`src/rtl/e203_longpwbck_pkg.sv`:
```
// Shared definitions for the multi-channel long-pipe writeback unit:
// channel ids, payload layouts and payload width helpers.
package e203_longpwbck_pkg;

   localparam int unsigned CH_LSU      = 0;
   localparam int unsigned CH_NICE     = 1;
   localparam int unsigned CHID_W      = 3;
   localparam int unsigned PKG_XLEN    = 32;
   localparam int unsigned PKG_RFIDX_W = 5;

   typedef struct packed {
      logic [PKG_XLEN-1:0]    wdat;
      logic [PKG_RFIDX_W-1:0] rdidx;
      logic                   rdfpu;
      logic [CHID_W-1:0]      chid;
   } wbck_pld_t;

   typedef struct packed {
      logic                insterr;
      logic                ld;
      logic                st;
      logic                buserr;
      logic [PKG_XLEN-1:0] badaddr;
      logic [PKG_XLEN-1:0] pc;
   } excp_pld_t;

   // Flat widths matching the field order of the structs above, for any XLEN/RFIDX_W
   function automatic int unsigned wbck_pld_w(input int unsigned xlen, input int unsigned rfidx_w);
      return xlen + rfidx_w + 1 + CHID_W;
   endfunction

   function automatic int unsigned excp_pld_w(input int unsigned xlen);
      return 4 + 2 * xlen;
   endfunction

endpackage

```
`src/rtl/e203_longpwbck_oreg.sv`:
```
// One-entry registered output stage with valid/ready handshake.
// A load in the same cycle as a drain overwrites and keeps valid asserted.
module e203_longpwbck_oreg #(
   parameter int unsigned W = 8
) (
   input  logic         clk,
   input  logic         rst_n,
   input  logic         load,
   input  logic [W-1:0] din,
   input  logic         ready,
   output logic         valid,
   output logic [W-1:0] dout
);

   logic         valid_d, valid_q;
   logic [W-1:0] data_d,  data_q;

   always_comb begin
      valid_d = valid_q;
      data_d  = data_q;
      if (load) begin
         valid_d = 1'b1;
         data_d  = din;
      end else if (ready) begin
         valid_d = 1'b0;
      end
   end

   always_ff @(posedge clk) begin
      if (!rst_n) begin
         valid_q <= 1'b0;
         data_q  <= '0;
      end else begin
         valid_q <= valid_d;
         data_q  <= data_d;
      end
   end

   assign valid = valid_q;
   assign dout  = data_q;

endmodule

```
`src/rtl/e203_exu_longpwbck_mc.sv`:
```
// Multi-channel long-pipe writeback: retires results in OITF order and routes
// each to a registered regfile-writeback or exception output stage.
module e203_exu_longpwbck_mc
   import e203_longpwbck_pkg::*;
#(
   parameter int unsigned NCH     = 2,
   parameter int unsigned ITAG_W  = 1,
   parameter int unsigned XLEN    = 32,
   parameter int unsigned RFIDX_W = 5
) (
   input  logic                  clk,
   input  logic                  rst_n,
   input  logic [NCH-1:0]        src_valid,
   output logic [NCH-1:0]        src_ready,
   input  logic [NCH*XLEN-1:0]   src_wdat,
   input  logic [NCH*ITAG_W-1:0] src_itag,
   input  logic [NCH-1:0]        src_err,
   input  logic                  lsu_buserr,
   input  logic [XLEN-1:0]       lsu_badaddr,
   input  logic                  lsu_ld,
   input  logic                  lsu_st,
   input  logic                  oitf_empty,
   input  logic [ITAG_W-1:0]     oitf_ret_ptr,
   input  logic [RFIDX_W-1:0]    oitf_ret_rdidx,
   input  logic [XLEN-1:0]       oitf_ret_pc,
   input  logic                  oitf_ret_rdwen,
   input  logic                  oitf_ret_rdfpu,
   output logic                  oitf_ret_ena,
   output logic                  wbck_o_valid,
   input  logic                  wbck_o_ready,
   output logic [XLEN-1:0]       wbck_o_wdat,
   output logic [RFIDX_W-1:0]    wbck_o_rdidx,
   output logic                  wbck_o_rdfpu,
   output logic [2:0]            wbck_o_chid,
   output logic                  excp_o_valid,
   input  logic                  excp_o_ready,
   output logic                  excp_o_insterr,
   output logic                  excp_o_ld,
   output logic                  excp_o_st,
   output logic                  excp_o_buserr,
   output logic [XLEN-1:0]       excp_o_badaddr,
   output logic [XLEN-1:0]       excp_o_pc
);

   localparam int unsigned WB_W = wbck_pld_w(XLEN, RFIDX_W);
   localparam int unsigned EX_W = excp_pld_w(XLEN);

   logic [NCH-1:0]    hit;
   logic              any_hit;
   logic [CHID_W-1:0] sel;
   logic [XLEN-1:0]   sel_wdat;
   logic              sel_err;
   logic              need_wb, need_ex, wb_free, ex_free, acc;
   logic              wb_load, ex_load;
   logic [WB_W-1:0]   wb_din, wb_dout;
   logic [EX_W-1:0]   ex_din, ex_dout;

   always_comb begin
      hit      = '0;
      any_hit  = 1'b0;
      sel      = '0;
      sel_wdat = '0;
      sel_err  = 1'b0;
      for (int unsigned c = 0; c < NCH; c++) begin
         hit[c] = src_valid[c] & ~oitf_empty & (src_itag[c*ITAG_W +: ITAG_W] == oitf_ret_ptr);
         if (hit[c] && !any_hit) begin
            any_hit  = 1'b1;
            sel      = CHID_W'(c);
            sel_wdat = src_wdat[c*XLEN +: XLEN];
            sel_err  = src_err[c];
         end
      end
   end

   // Accept is held off during reset so no retire can leak out before the first edge
   always_comb begin
      need_wb = oitf_ret_rdwen & ~sel_err;
      need_ex = sel_err;
      wb_free = ~wbck_o_valid | wbck_o_ready;
      ex_free = ~excp_o_valid | excp_o_ready;
      acc     = rst_n & any_hit & (~need_wb | wb_free) & (~need_ex | ex_free);
      wb_load = acc & need_wb;
      ex_load = acc & need_ex;
      for (int unsigned c = 0; c < NCH; c++) begin
         src_ready[c] = acc & (sel == CHID_W'(c));
      end
   end

   assign oitf_ret_ena = acc;

   always_comb begin
      wb_din = {sel_wdat, oitf_ret_rdidx, oitf_ret_rdfpu, sel};
      if (sel == CHID_W'(CH_LSU)) begin
         ex_din = {1'b0, lsu_ld, lsu_st, lsu_buserr, lsu_badaddr, oitf_ret_pc};
      end else begin
         ex_din = {1'b1, 3'b000, {XLEN{1'b0}}, oitf_ret_pc};
      end
   end

   e203_longpwbck_oreg #(.W(WB_W)) u_wbck_reg (
      .clk   (clk),
      .rst_n (rst_n),
      .load  (wb_load),
      .din   (wb_din),
      .ready (wbck_o_ready),
      .valid (wbck_o_valid),
      .dout  (wb_dout)
   );

   e203_longpwbck_oreg #(.W(EX_W)) u_excp_reg (
      .clk   (clk),
      .rst_n (rst_n),
      .load  (ex_load),
      .din   (ex_din),
      .ready (excp_o_ready),
      .valid (excp_o_valid),
      .dout  (ex_dout)
   );

   assign {wbck_o_wdat, wbck_o_rdidx, wbck_o_rdfpu, wbck_o_chid} = wb_dout;
   assign {excp_o_insterr, excp_o_ld, excp_o_st, excp_o_buserr,
           excp_o_badaddr, excp_o_pc} = ex_dout;

   // The OITF guarantees a single matching source; more than one is a source bug
   a_single_hit: assert property (@(posedge clk) disable iff (!rst_n) $onehot0(hit));

endmodule

```
`config.mk`:
```
export PLATFORM = ihp-sg13g2
export DESIGN_NAME = e203_exu_longpwbck_mc
export DESIGN_NICKNAME = d
export VERILOG_FILES = /design/src/rtl/e203_longpwbck_pkg.sv /design/src/rtl/e203_longpwbck_oreg.sv /design/src/rtl/e203_exu_longpwbck_mc.sv
export SDC_FILE = /design/constraint.sdc
export NUM_CORES = 1
export LEC_CHECK = 0
export BUFFER_PORTS_ARGS = -buffer_cell sg13g2_buf_2
export CAP_MARGIN = 20
export CORE_MARGIN = 24
export CORE_UTILIZATION = 40
export CTS_CLUSTER_DIAMETER = 30
export DETAILED_ROUTE_END_ITERATION = 16
export HOLD_SLACK_MARGIN = 0.12
export MAX_ROUTING_LAYER = Metal4
export PLACE_DENSITY_LB_ADDON = 0.1
export SYNTH_ARGS = -nofsm -noshare
export SYNTH_HDL_FRONTEND = slang
export SYNTH_HIERARCHICAL = 1
export SYNTH_SLANG_ARGS = --single-unit
```
`constraint.sdc`:
```
create_clock -name clk -period 2.1 [get_ports clk]
set_input_delay 0.42 -clock clk [delete_from_list [all_inputs] [get_ports clk]]
set_output_delay 0.42 -clock clk [all_outputs]
set_load 0.01 [all_outputs]
```
==> results by group, run 1 <==
Outcome
  – Status: finished, violations left
  – Failing checks: max-fanout violations

Drt
  – WL per Instance: 25.1 µm
  – Drt first-iter violations: 211
  – 1st-pass router iterations: 4
  – WL final: 26500 µm
  – Metal2 wire length: 14100 µm
  – DR WL Metal3: 12200 µm
  – Residual DRC: 0
  – Drt via density: 4.74
  – Post-route ant nets: 0
  – Routed wl Metal4: 201 µm
  – DR vias: 5005

Yosys
  – Cell Area, Synth: 11200 µm²
  – Mapped Avg Cell Area: 17.9 µm²
  – Synth Warn #: 5
  – Top cell type's share of synthesized area: 48.4%
  – Cell with the most instances after synthesis: nand2_1
  – Post-synth top area cell: dfrbpq_1
  – Synthesized netlist cell count: 626
  – #FFs+latches synth: 111
  – Main synth FF type: dfrbpq_1
  – Synth top cells by count: nand2_1, nand2b_1, dfrbpq_1
  – Ranking of synthesized cells by area: dfrbpq_1, a21oi_2, nand2b_1
  – Post-synth cell types: 30
  – Sequential fraction of the synthesis area: 48.4%

Floorplan
  – # Taps: 0
  – I/O pin cnt: 264
  – Die height: 216 µm
  – Rows: 43
  – Die ar.: 46500 µm²
  – Core ar.: 27200 µm²
  – Initial Utilization: 41.2%
  – Die Wd: 216 µm

CTS
  – Clock transition at path regs: 30 ps
  – H-tree Lvls: 4
  – PostCTS Resize Cnt: 0
  – CTS sink cnt: 111
  – Clock root cell: buf_8
  – CTS tree: done
  – CTS buffer count: 17
  – Clk Latency, worst-skew pair: 300 ps
  – CTS Buffer Depth: 2
  – CTS hold repair buffers: 0

GRT
  – Initial antenna violation count: 0
  – Overall Global Routing Usage: 10.4%
  – First-pass GRT wire length: 38000 µm
  – Number of global-route vias before repair: 5544
  – Largest net degree at the start of global routing: 17
  – GRT overflow: 0

Timing
  – Sum Neg Setup Slack: 0 ps
  – Final hold violation count: 0
  – Pins Over Slew Limit: 0
  – Tmin final: 1920 ps
  – RSZ-0062 raised after global routing: no
  – Final period util: 91.6%
  – Final setup vio count: 0
  – Slew headroom: 89.4%
  – Fmax: 520 MHz
  – Slew @ Worst Pin: 267 ps
  – Layout Skew: 3.30 ps
  – Max-fanout violation count: 1

Power
  – Net Sw Power: 0.000760 W
  – Switching share of power: 15.4%
  – Pint: 0.00419 W
  – Maximum vdd drop: 0.0129 V
  – Leakage: 860 nW
  – Clock Power Share: 35.2%
  – Power Dens Cells: 335 nW/µm²
  – Logic pwr share: 6.4%
  – Sequential Power Share: 58.4%

Worst setup path
  – Max Fanout on Critical Path: 5
  – Worst EP required: 1680 ps
  – Crit path arrival time: 1500 ps
  – Worst Setup End Kind: output pin
  – Kind of critical path: in -> out
  – Reg2Reg Depth: 9
  – Worst setup SP type: input port

Finish
  – Share of cells above drive strength 1: 37.3%
  – ANT cells: 0
  – Fin cells: 1055
  – NumNets Final: 1206
  – Area delta synth->final: 31.6%

Placed design
  – I/O Buffers: 263
  – Post-DP HPWL: 22300 µm
  – Placed Cells: 1034
  – Gp weighted congestion: 0.713

Hold path
  – Hold Crit Class: in -> reg
  – Worst hold path depth: 3

Job
  – Max Cap Viol: 0
-- worst paths after layout --
path / slack [ps] / startpoint / to
worst max register to register: 610 / u_excp_reg/valid / u_wbck_reg/dout[12]
worst min-delay path: 300 / oitf_ret_pc[16] / u_excp_reg/dout[16]
worst max-delay path: 180 / oitf_ret_ptr / src_ready[0]
worst min register to register: 300 / u_excp_reg/dout[65] / u_excp_reg/dout[65]
-- flip-flops by register name, summed over array words and instances (netlist names) --
register	flops
u_wbck_reg/dout	41
u_excp_reg/valid	1
u_wbck_reg/valid	1
u_excp_reg/dout	68
-- layout make-up --
type                    instances  area, µm²
fillers                      1579      12500
tie cells                     113        820
clock buffers                  17        749
inverters                       7       41.7
flip-flops and latches        111       5440
repair buffers                348       3090
multi-input cells             458       4630
clock inverters                 1       5.44
-- per-layer routing --
layer / global-route usage, % / vias to the layer above / part of all wire [%]
Metal5: - / - / 0
Metal1: - / 2858 / -
Metal2: 18.0 / 2125 / 53
Metal3: 12.6 / 22 / 46
Metal4: 0 / 0 / 0.76
-- metrics by stage --
step	instance area [µm²]	setup slack [ps]	hold slack [ps]	total power [W]	util, %
after global placement	14000	88.5	293	0.00323	51.4
after global routing	14800	55.4	264	0.00509	54.3
after CTS	14700	55.5	270	0.00499	54.2
after floorplan	12000	445	303	0.00311	-
after detailed placement	14000	4.45	296	0.00323	51.4
final	14800	177	296	0.00495	54.3
-- critical path: stages --
cell and delay, ps:
buf_2 80, xnor2_1 190, buf_1 150, a22oi_1 60, or4_1 250, nor3_1 220
buf_2 140
-- cells by family (layout without fill, tap and decap cells) --
group,Yosys count,in the layout,share of synthesized area (%)
buffers and inverters,54,373,10.2
flip-flops,111,111,48.4
AND/OR/NAND/NOR,308,308,23.5
other,3,113,0.194
XOR/XNOR,2,2,0.259
AO/OA/AOI/OAI,148,148,17.5
-- cells in the final DEF (no fill, tap or decap), types with 2 or more instances in the layout --
cell and count:
buf_8 5, nor4_2 2, inv_2 2, inv_1 6, xnor2_1 2, buf_16 16, buf_2 276, nand2b_1 112
nor2b_1 37, dfrbpq_1 111, a21o_1 32, buf_1 68, tiehi 111, tielo 2, nand2_1 113, a21oi_2 91
a21oi_1 23, and2_1 34
-- power groups by stage --
| stage | clock (W) | combinational [W] | sequential, W |
|---|---|---|---|
| global route | 0.00185 | 0.000349 | 0.00289 |
| CTS | 0.00178 | 0.000314 | 0.00289 |
| global placement | 0 | 0.000312 | 0.00292 |
| floorplan | 0 | 0.000191 | 0.00292 |
| detailed placement | 0 | 0.000313 | 0.00292 |
| finish | 0.00174 | 0.000315 | 0.00289 |
-- what timing repair did --
item                       in CTS  in global routing
setup endpoints to repair       0                  1
hold endpoints to repair        0                  0
setup buffers                   0                  3
(Power assumes the default switching activity.)
==> run 2: changes to the inputs <==
Settings changed: CORE_ASPECT_RATIO set to 0.6, CORE_MARGIN 24 to not set, CTS_CLUSTER_DIAMETER 30 to not set.
==> run 2 against run 1 <==
  * The flow still finishes with violations (max-fanout violations)
  * Sequential power is essentially flat
  * First-iteration DRC count shrank 32%
  * Clock skew is 0.74 ps lower
  * Combinational power decreased by 1%
  * Critical path depth fell by 1
  * Wire length decreased by 4.9%
  * Core utilization rose by 0.37 points
  * Sequential cell count stayed put
  * Cell area decreased by 0.37%
  * Via count down 0.18%
  * Global-route usage grew 0.47 points
  * Die area down 11%
  * Largest cell class unchanged
  * Highest routed layer unchanged
==> results by group, run 2 (synthesis results as in run 1) <==
Outcome
  – Status: finished, violations left (unchanged)
  – Failing checks: max-fanout violations (unchanged)

CTS
  – Clock root cell: buf_8 (unchanged)
  – CTS buffer count: 17 (unchanged)
  – Post-CTS Setup Inserts: 0 (unchanged)
  – H-tree Lvls: 4 (unchanged)
  – Clk Latency, worst-skew pair: 290 ps (was 300 ps)
  – CTS Buffer Depth: 2 (unchanged)
  – CTS tree: done (unchanged)
  – CTS sink cnt: 111 (unchanged)
  – PostCTS Resize Cnt: 0 (unchanged)
  – CTS hold repair buffers: 0 (unchanged)
  – Clock transition at path regs: 30 ps (about the same)

Timing
  – Sum Neg Setup Slack: 0 ps (unchanged)
  – Max-fanout violation count: 1 (unchanged)
  – Fmax: 550 MHz (was 520 MHz)
  – Final period util: 86.5% (was 91.6%)
  – Pins Over Slew Limit: 0 (unchanged)
  – Layout Skew: 2.56 ps (was 3.30 ps)
  – Final setup vio count: 0 (unchanged)
  – Tmin final: 1820 ps (was 1920 ps)
  – Slew headroom: 89.9% (was 89.4%)
  – Setup slack after layout: 283 ps (was 177 ps)
  – Slew @ Worst Pin: 254 ps (was 267 ps)
  – Final hold violation count: 0 (unchanged)
  – RSZ-0062 raised after global routing: no (unchanged)

Power
  – Power Dens Cells: 337 nW/µm² (was 335 nW/µm²)
  – Leakage: 844 nW (was 860 nW)
  – Maximum vdd drop: 0.00444 V (was 0.0129 V)

Finish
  – Leading cell type in the layout, fill and taps excluded: buf_2 (unchanged)
  – Most frequent cells in the layout: buf_2, nand2_1, nand2b_1 (unchanged)
  – Max reg flops: 68 (unchanged)
  – Final core utilization: 54.6% (was 54.3%)
  – Share of cells above drive strength 1: 37.0% (was 37.3%)
  – Area delta synth->final: 31.1% (was 31.6%)
  – Fin cells: 1051 (was 1055)
  – ANT cells: 0 (unchanged)
  – NumNets Final: 1202 (was 1206)
  – Filler cells: 1554 (was 1579)

GRT
  – Overall Global Routing Usage: 10.9% (was 10.4%)
  – GRT overflow: 0 (unchanged)
  – Number of global-route vias before repair: 5500 (was 5544)
  – Initial antenna violation count: 0 (unchanged)
  – Largest net degree at the start of global routing: 17 (unchanged)
  – First-pass GRT wire length: 36700 µm (was 38000 µm)

Worst setup path
  – Slowest CP cell: or4_1 (unchanged)
  – Worst path buffer plus inverter count: 2 (was 3)
  – Ordered list of cells on the worst path: buf_2, xnor2_1, a21oi_1, or4_1, nor4_2, buf_2 (was buf_2, xnor2_1, buf_1, a22oi_1, or4_1, nor3_1, buf_2)
  – Kind of critical path: in -> out (unchanged)
  – Worst EP required: 1680 ps (about the same)
  – Worst path top cell family by delay: simple AND/OR/NAND/NOR gates (unchanged)
  – Worst Setup End Kind: output pin (unchanged)
  – Crit path arrival time: 1400 ps (was 1500 ps)
  – Max Fanout on Critical Path: 6 (was 5)
  – Slowest cell delay on critical path: 290 ps (was 250 ps)
  – Worst setup SP type: input port (unchanged)
  – Most frequent cell on the critical path: buf_2 (unchanged)

Drt
  – Drt via density: 4.75 (was 4.74)
  – WL final: 25200 µm (was 26500 µm)
  – Drt first-iter violations: 143 (was 211)
  – Residual DRC: 0 (unchanged)
  – Post-route ant nets: 0 (unchanged)
  – 1st-pass router iterations: 4 (unchanged)
  – DR vias: 4996 (was 5005)
  – WL per Instance: 24.0 µm (was 25.1 µm)

Floorplan
  – Die height: 165 µm (was 216 µm)
  – I/O pin cnt: 264 (unchanged)
  – Core ar.: 26900 µm² (was 27200 µm²)
  – Die Wd: 251 µm (was 216 µm)
  – Initial Utilization: 41.7% (was 41.2%)
  – Die ar.: 41400 µm² (was 46500 µm²)
  – # Taps: 0 (unchanged)
  – Rows: 33 (was 43)

Placed design
  – Pre-CTS WS: 105 ps (was 4.45 ps)
  – Placed Cells: 1033 (was 1034)
  – Post-DP HPWL: 21100 µm (was 22300 µm)
  – Gp weighted congestion: 0.673 (was 0.713)
  – I/O Buffers: 263 (unchanged)

Hold path
  – Hold Crit Class: in -> reg (unchanged)

Job
  – Max Cap Viol: 0 (unchanged)
run 2: cell types whose count changed in the layout (fill, tap and decap cells not counted), sizes merged:
cell  previous run  this run
buf            365       361
run 2: tightest hold or removal path: stages:
cell and delay (ps):
buf_2 60, nand2_1 30, a21oi_1 50
run 2: metrics by stage:
stage	hold WS [ps]	instance area (µm²)	total power (W)
final	299	14700	0.00495
after global routing	278	14700	0.00511
after CTS	278	14700	0.00500
after detailed placement	301	14000	0.00323
after global placement	295	14000	0.00323
after floorplan	303	12000	0.00311
run 2: report_power, final:
group	internal, W	total [W]	switching [W]
clock	0.00114	0.00175	0.000608
sequential	0.00289	0.00289	0.00000658
combinational	0.000158	0.000311	0.000153
total	0.00418	0.00495	0.000768
run 2: final cells by class:
cell class / count / area [µm²] / share of cell area (%)
clock buffer: 17 / 749 / 5.09
clock inverter: 1 / 5.44 / 0.0370
tie: 113 / 820 / 5.57
inverter: 7 / 41.7 / 0.284
multi-input combinational: 458 / 4630 / 31.4
sequential: 111 / 5440 / 36.9
timing repair buffer: 344 / 3040 / 20.6
run 2: layer usage:
metal	vias to the layer above	GRT usage (%)	wire length [µm]
Metal2	2122	18.7	13800
Metal4	0	0	211
Metal3	22	13.2	11200
Metal1	2852	-	-
Metal5	-	-	0
run 2: final timing paths:
path / startpoint / to / slack [ps] / cells after the start
worst min register to register: u_wbck_reg/dout[40] / u_wbck_reg/dout[40] / 310 / 2
worst min-delay path: oitf_ret_pc[3] / u_excp_reg/dout[3] / 300 / 3
worst max register to register: u_excp_reg/valid / u_wbck_reg/dout[31] / 530 / 8
worst max-delay path: oitf_ret_ptr / src_ready[1] / 280 / 6
==> run 3: changes to the inputs <==
Settings changed: BUFFER_PORTS_ARGS -buffer_cell sg13g2_buf_2 to not set, CORE_UTILIZATION 40 to 63, DONT_BUFFER_PORTS set to 1.
==> run 3 against run 2 <==
  * Clock skew is 4.8 ps higher
  * Non-clock buffer count is 267 lower
  * Via count is 11% lower
  * The flow still finishes with violations (max-fanout violations)
  * Highest routed layer unchanged
  * Register-to-register slack got worse by 270 ps
  * Largest power group unchanged
  * Largest cell class unchanged
  * Worst setup slack got worse by 74 ps
  * Core utilization is 18 points higher
  * Sequential cell count stayed put
  * Maximum frequency is 3.9% lower
==> results by group, run 3 (synthesis results as in run 1) <==
CTS
  – Clk Latency, worst-skew pair: 300 ps (was 290 ps)
  – PostCTS Resize Cnt: 0 (unchanged)
  – Post-CTS Setup Inserts: 0 (unchanged)
  – CTS hold repair buffers: 0 (unchanged)
  – CTS sink cnt: 111 (unchanged)
  – CTS Buffer Depth: 2 (unchanged)
  – Clock root cell: buf_8 (unchanged)
  – CTS tree: done (unchanged)
  – Clock transition at path regs: 30 ps (about the same)
  – H-tree Lvls: 4 (unchanged)
  – CTS buffer count: 17 (unchanged)

Placed design
  – I/O Buffers: 0 (was 263)
  – Placed Cells: 766 (was 1033)
  – Gp weighted congestion: 0.733 (was 0.673)
  – Pre-CTS WS: -89.4 ps (was 105 ps)
  – Post-DP HPWL: 19500 µm (was 21100 µm)

Drt
  – WL per Instance: 29.7 µm (was 24.0 µm)
  – WL final: 23300 µm (was 25200 µm)
  – DR vias: 4470 (was 4996)
  – 1st-pass router iterations: 4 (unchanged)
  – DR WL Metal3: 10300 µm (was 11200 µm)
  – Routed wl Metal4: 940 µm (was 211 µm)
  – Metal2 wire length: 12000 µm (was 13800 µm)
  – Top Layer Used: Metal4 (unchanged)
  – Drt first-iter violations: 248 (was 143)
  – Residual DRC: 0 (unchanged)
  – Post-route ant nets: 0 (unchanged)
  – Drt via density: 5.70 (was 4.75)

Timing
  – RSZ-0062 raised after global routing: no (unchanged)
  – Sum Neg Setup Slack: 0 ps (unchanged)
  – Tmin final: 1890 ps (was 1820 ps)
  – Pins Over Slew Limit: 0 (unchanged)
  – Layout Skew: 7.38 ps (was 2.56 ps)
  – Fmax: 529 MHz (was 550 MHz)
  – Max-fanout violation count: 1 (unchanged)
  – WHS: 233 ps (was 299 ps)
  – Final period util: 90.1% (was 86.5%)
  – Final setup vio count: 0 (unchanged)
  – Setup slack after layout: 209 ps (was 283 ps)
  – Slew @ Worst Pin: 253 ps (was 254 ps)
  – Final hold violation count: 0 (unchanged)
  – Slew headroom: 89.9% (about the same)

Floorplan
  – Die Wd: 207 µm (was 251 µm)
  – Initial Utilization: 66.5% (was 41.7%)
  – Rows: 26 (was 33)
  – I/O pin cnt: 264 (unchanged)
  – Core ar.: 16900 µm² (was 26900 µm²)
  – Die ar.: 28700 µm² (was 41400 µm²)
  – # Taps: 0 (unchanged)
  – Die height: 138 µm (was 165 µm)

Job
  – Max Cap Viol: 0 (unchanged)

Worst setup path
  – Slowest cell delay on critical path: 300 ps (was 290 ps)
  – Max Fanout on Critical Path: 8 (was 6)
  – Ordered list of cells on the worst path: xnor2_1, a21oi_1, or4_1, nor4_2, buf_2, buf_2, buf_1, buf_1, nand2b_1, a21oi_2 (was buf_2, xnor2_1, a21oi_1, or4_1, nor4_2, buf_2)
  – Worst Setup End Kind: register (was output pin)
  – Kind of critical path: in -> reg (was in -> out)
  – Worst path top cell family by delay: simple AND/OR/NAND/NOR gates (unchanged)
  – Slowest CP cell: or4_1 (unchanged)
  – Worst EP required: 2260 ps (was 1680 ps)
  – Worst setup SP type: input port (unchanged)
  – Worst path buffer plus inverter count: 4 (was 2)
  – Crit path arrival time: 2060 ps (was 1400 ps)

Hold path
  – Hold Crit Class: in -> reg (unchanged)

Finish
  – Filler cells: 756 (was 1554)
  – Most frequent cells in the layout: nand2_1, nand2b_1, dfrbpq_1, tiehi, a21oi_2 (was buf_2, nand2_1, nand2b_1)
  – Share of cells above drive strength 1: 15.4% (was 37.0%)
  – NumNets Final: 935 (was 1202)
  – Leading cell type in the layout, fill and taps excluded: nand2_1 (was buf_2)
  – Area delta synth->final: 9.39% (was 31.1%)
  – Max reg flops: 68 (unchanged)
  – Fin cells: 784 (was 1051)
  – ANT cells: 0 (unchanged)

GRT
  – GRT overflow: 0 (unchanged)
  – Initial antenna violation count: 0 (unchanged)
  – Largest net degree at the start of global routing: 17 (unchanged)
  – Overall Global Routing Usage: 14.6% (was 10.9%)
  – First-pass GRT wire length: 33900 µm (was 36700 µm)
  – Number of global-route vias before repair: 4541 (was 5500)

Power
  – Clock Power Share: 35.7% (was 35.3%)
  – Pint: 0.00411 W (was 0.00418 W)
  – Net Sw Power: 0.000707 W (was 0.000768 W)
  – Maximum vdd drop: 0.00400 V (was 0.00444 V)
  – Power Dens Cells: 392 nW/µm² (was 337 nW/µm²)
  – Leakage: 357 nW (was 844 nW)
  – Switching share of power: 14.7% (was 15.5%)
  – Sequential Power Share: 60.3% (was 58.4%)
  – Logic pwr share: 4.1% (was 6.3%)

Outcome
  – Status: finished, violations left (unchanged)
  – Failing checks: max-fanout violations (unchanged)
## run 3: routing by layer
metal	track usage [%]	vias to the layer above
Metal5	-	-
Metal4	0.107	0
Metal3	16.9	110
Metal2	26.3	2043
Metal1	-	2317
## run 3: worst paths after layout
path	from	to	slack, ps	cells past startpoint
max reg2reg	u_excp_reg/valid	u_wbck_reg/dout[3]	260	10
min reg2reg	u_excp_reg/dout[1]	u_excp_reg/dout[1]	340	2
max	oitf_ret_ptr	u_wbck_reg/dout[3]	210	10
min	rst_n	u_wbck_reg/dout[23]	230	2
## run 3: area by class of cell
cell class | instances | area [µm²] | area share (%)
clock inverters | 1 | 5.44 | 0.0443
flip-flops and latches | 111 | 5440 | 44.3
tie cells | 113 | 820 | 6.68
clock buffers | 17 | 749 | 6.10
multi-input cells | 458 | 4630 | 37.7
inverters | 7 | 41.7 | 0.340
repair buffers | 77 | 602 | 4.90
## run 3: power groups by stage
stage                     Clock [W]  Combinational, W  Sequential [W]
after global placement            0          0.000184         0.00293
after global routing        0.00182          0.000219         0.00290
final                       0.00172          0.000196         0.00290
after detailed placement          0          0.000190         0.00293
after CTS                   0.00174          0.000192         0.00290
after floorplan                   0          0.000191         0.00292
## run 3: metrics by stage
step | util [%] | area, µm² | total power [W]
after CTS | 72.7 | 12300 | 0.00484
after global routing | 72.7 | 12300 | 0.00494
after global placement | 68.2 | 11500 | 0.00311
after floorplan | - | 12000 | 0.00311
after detailed placement | 68.3 | 11500 | 0.00312
final | 72.7 | 12300 | 0.00481
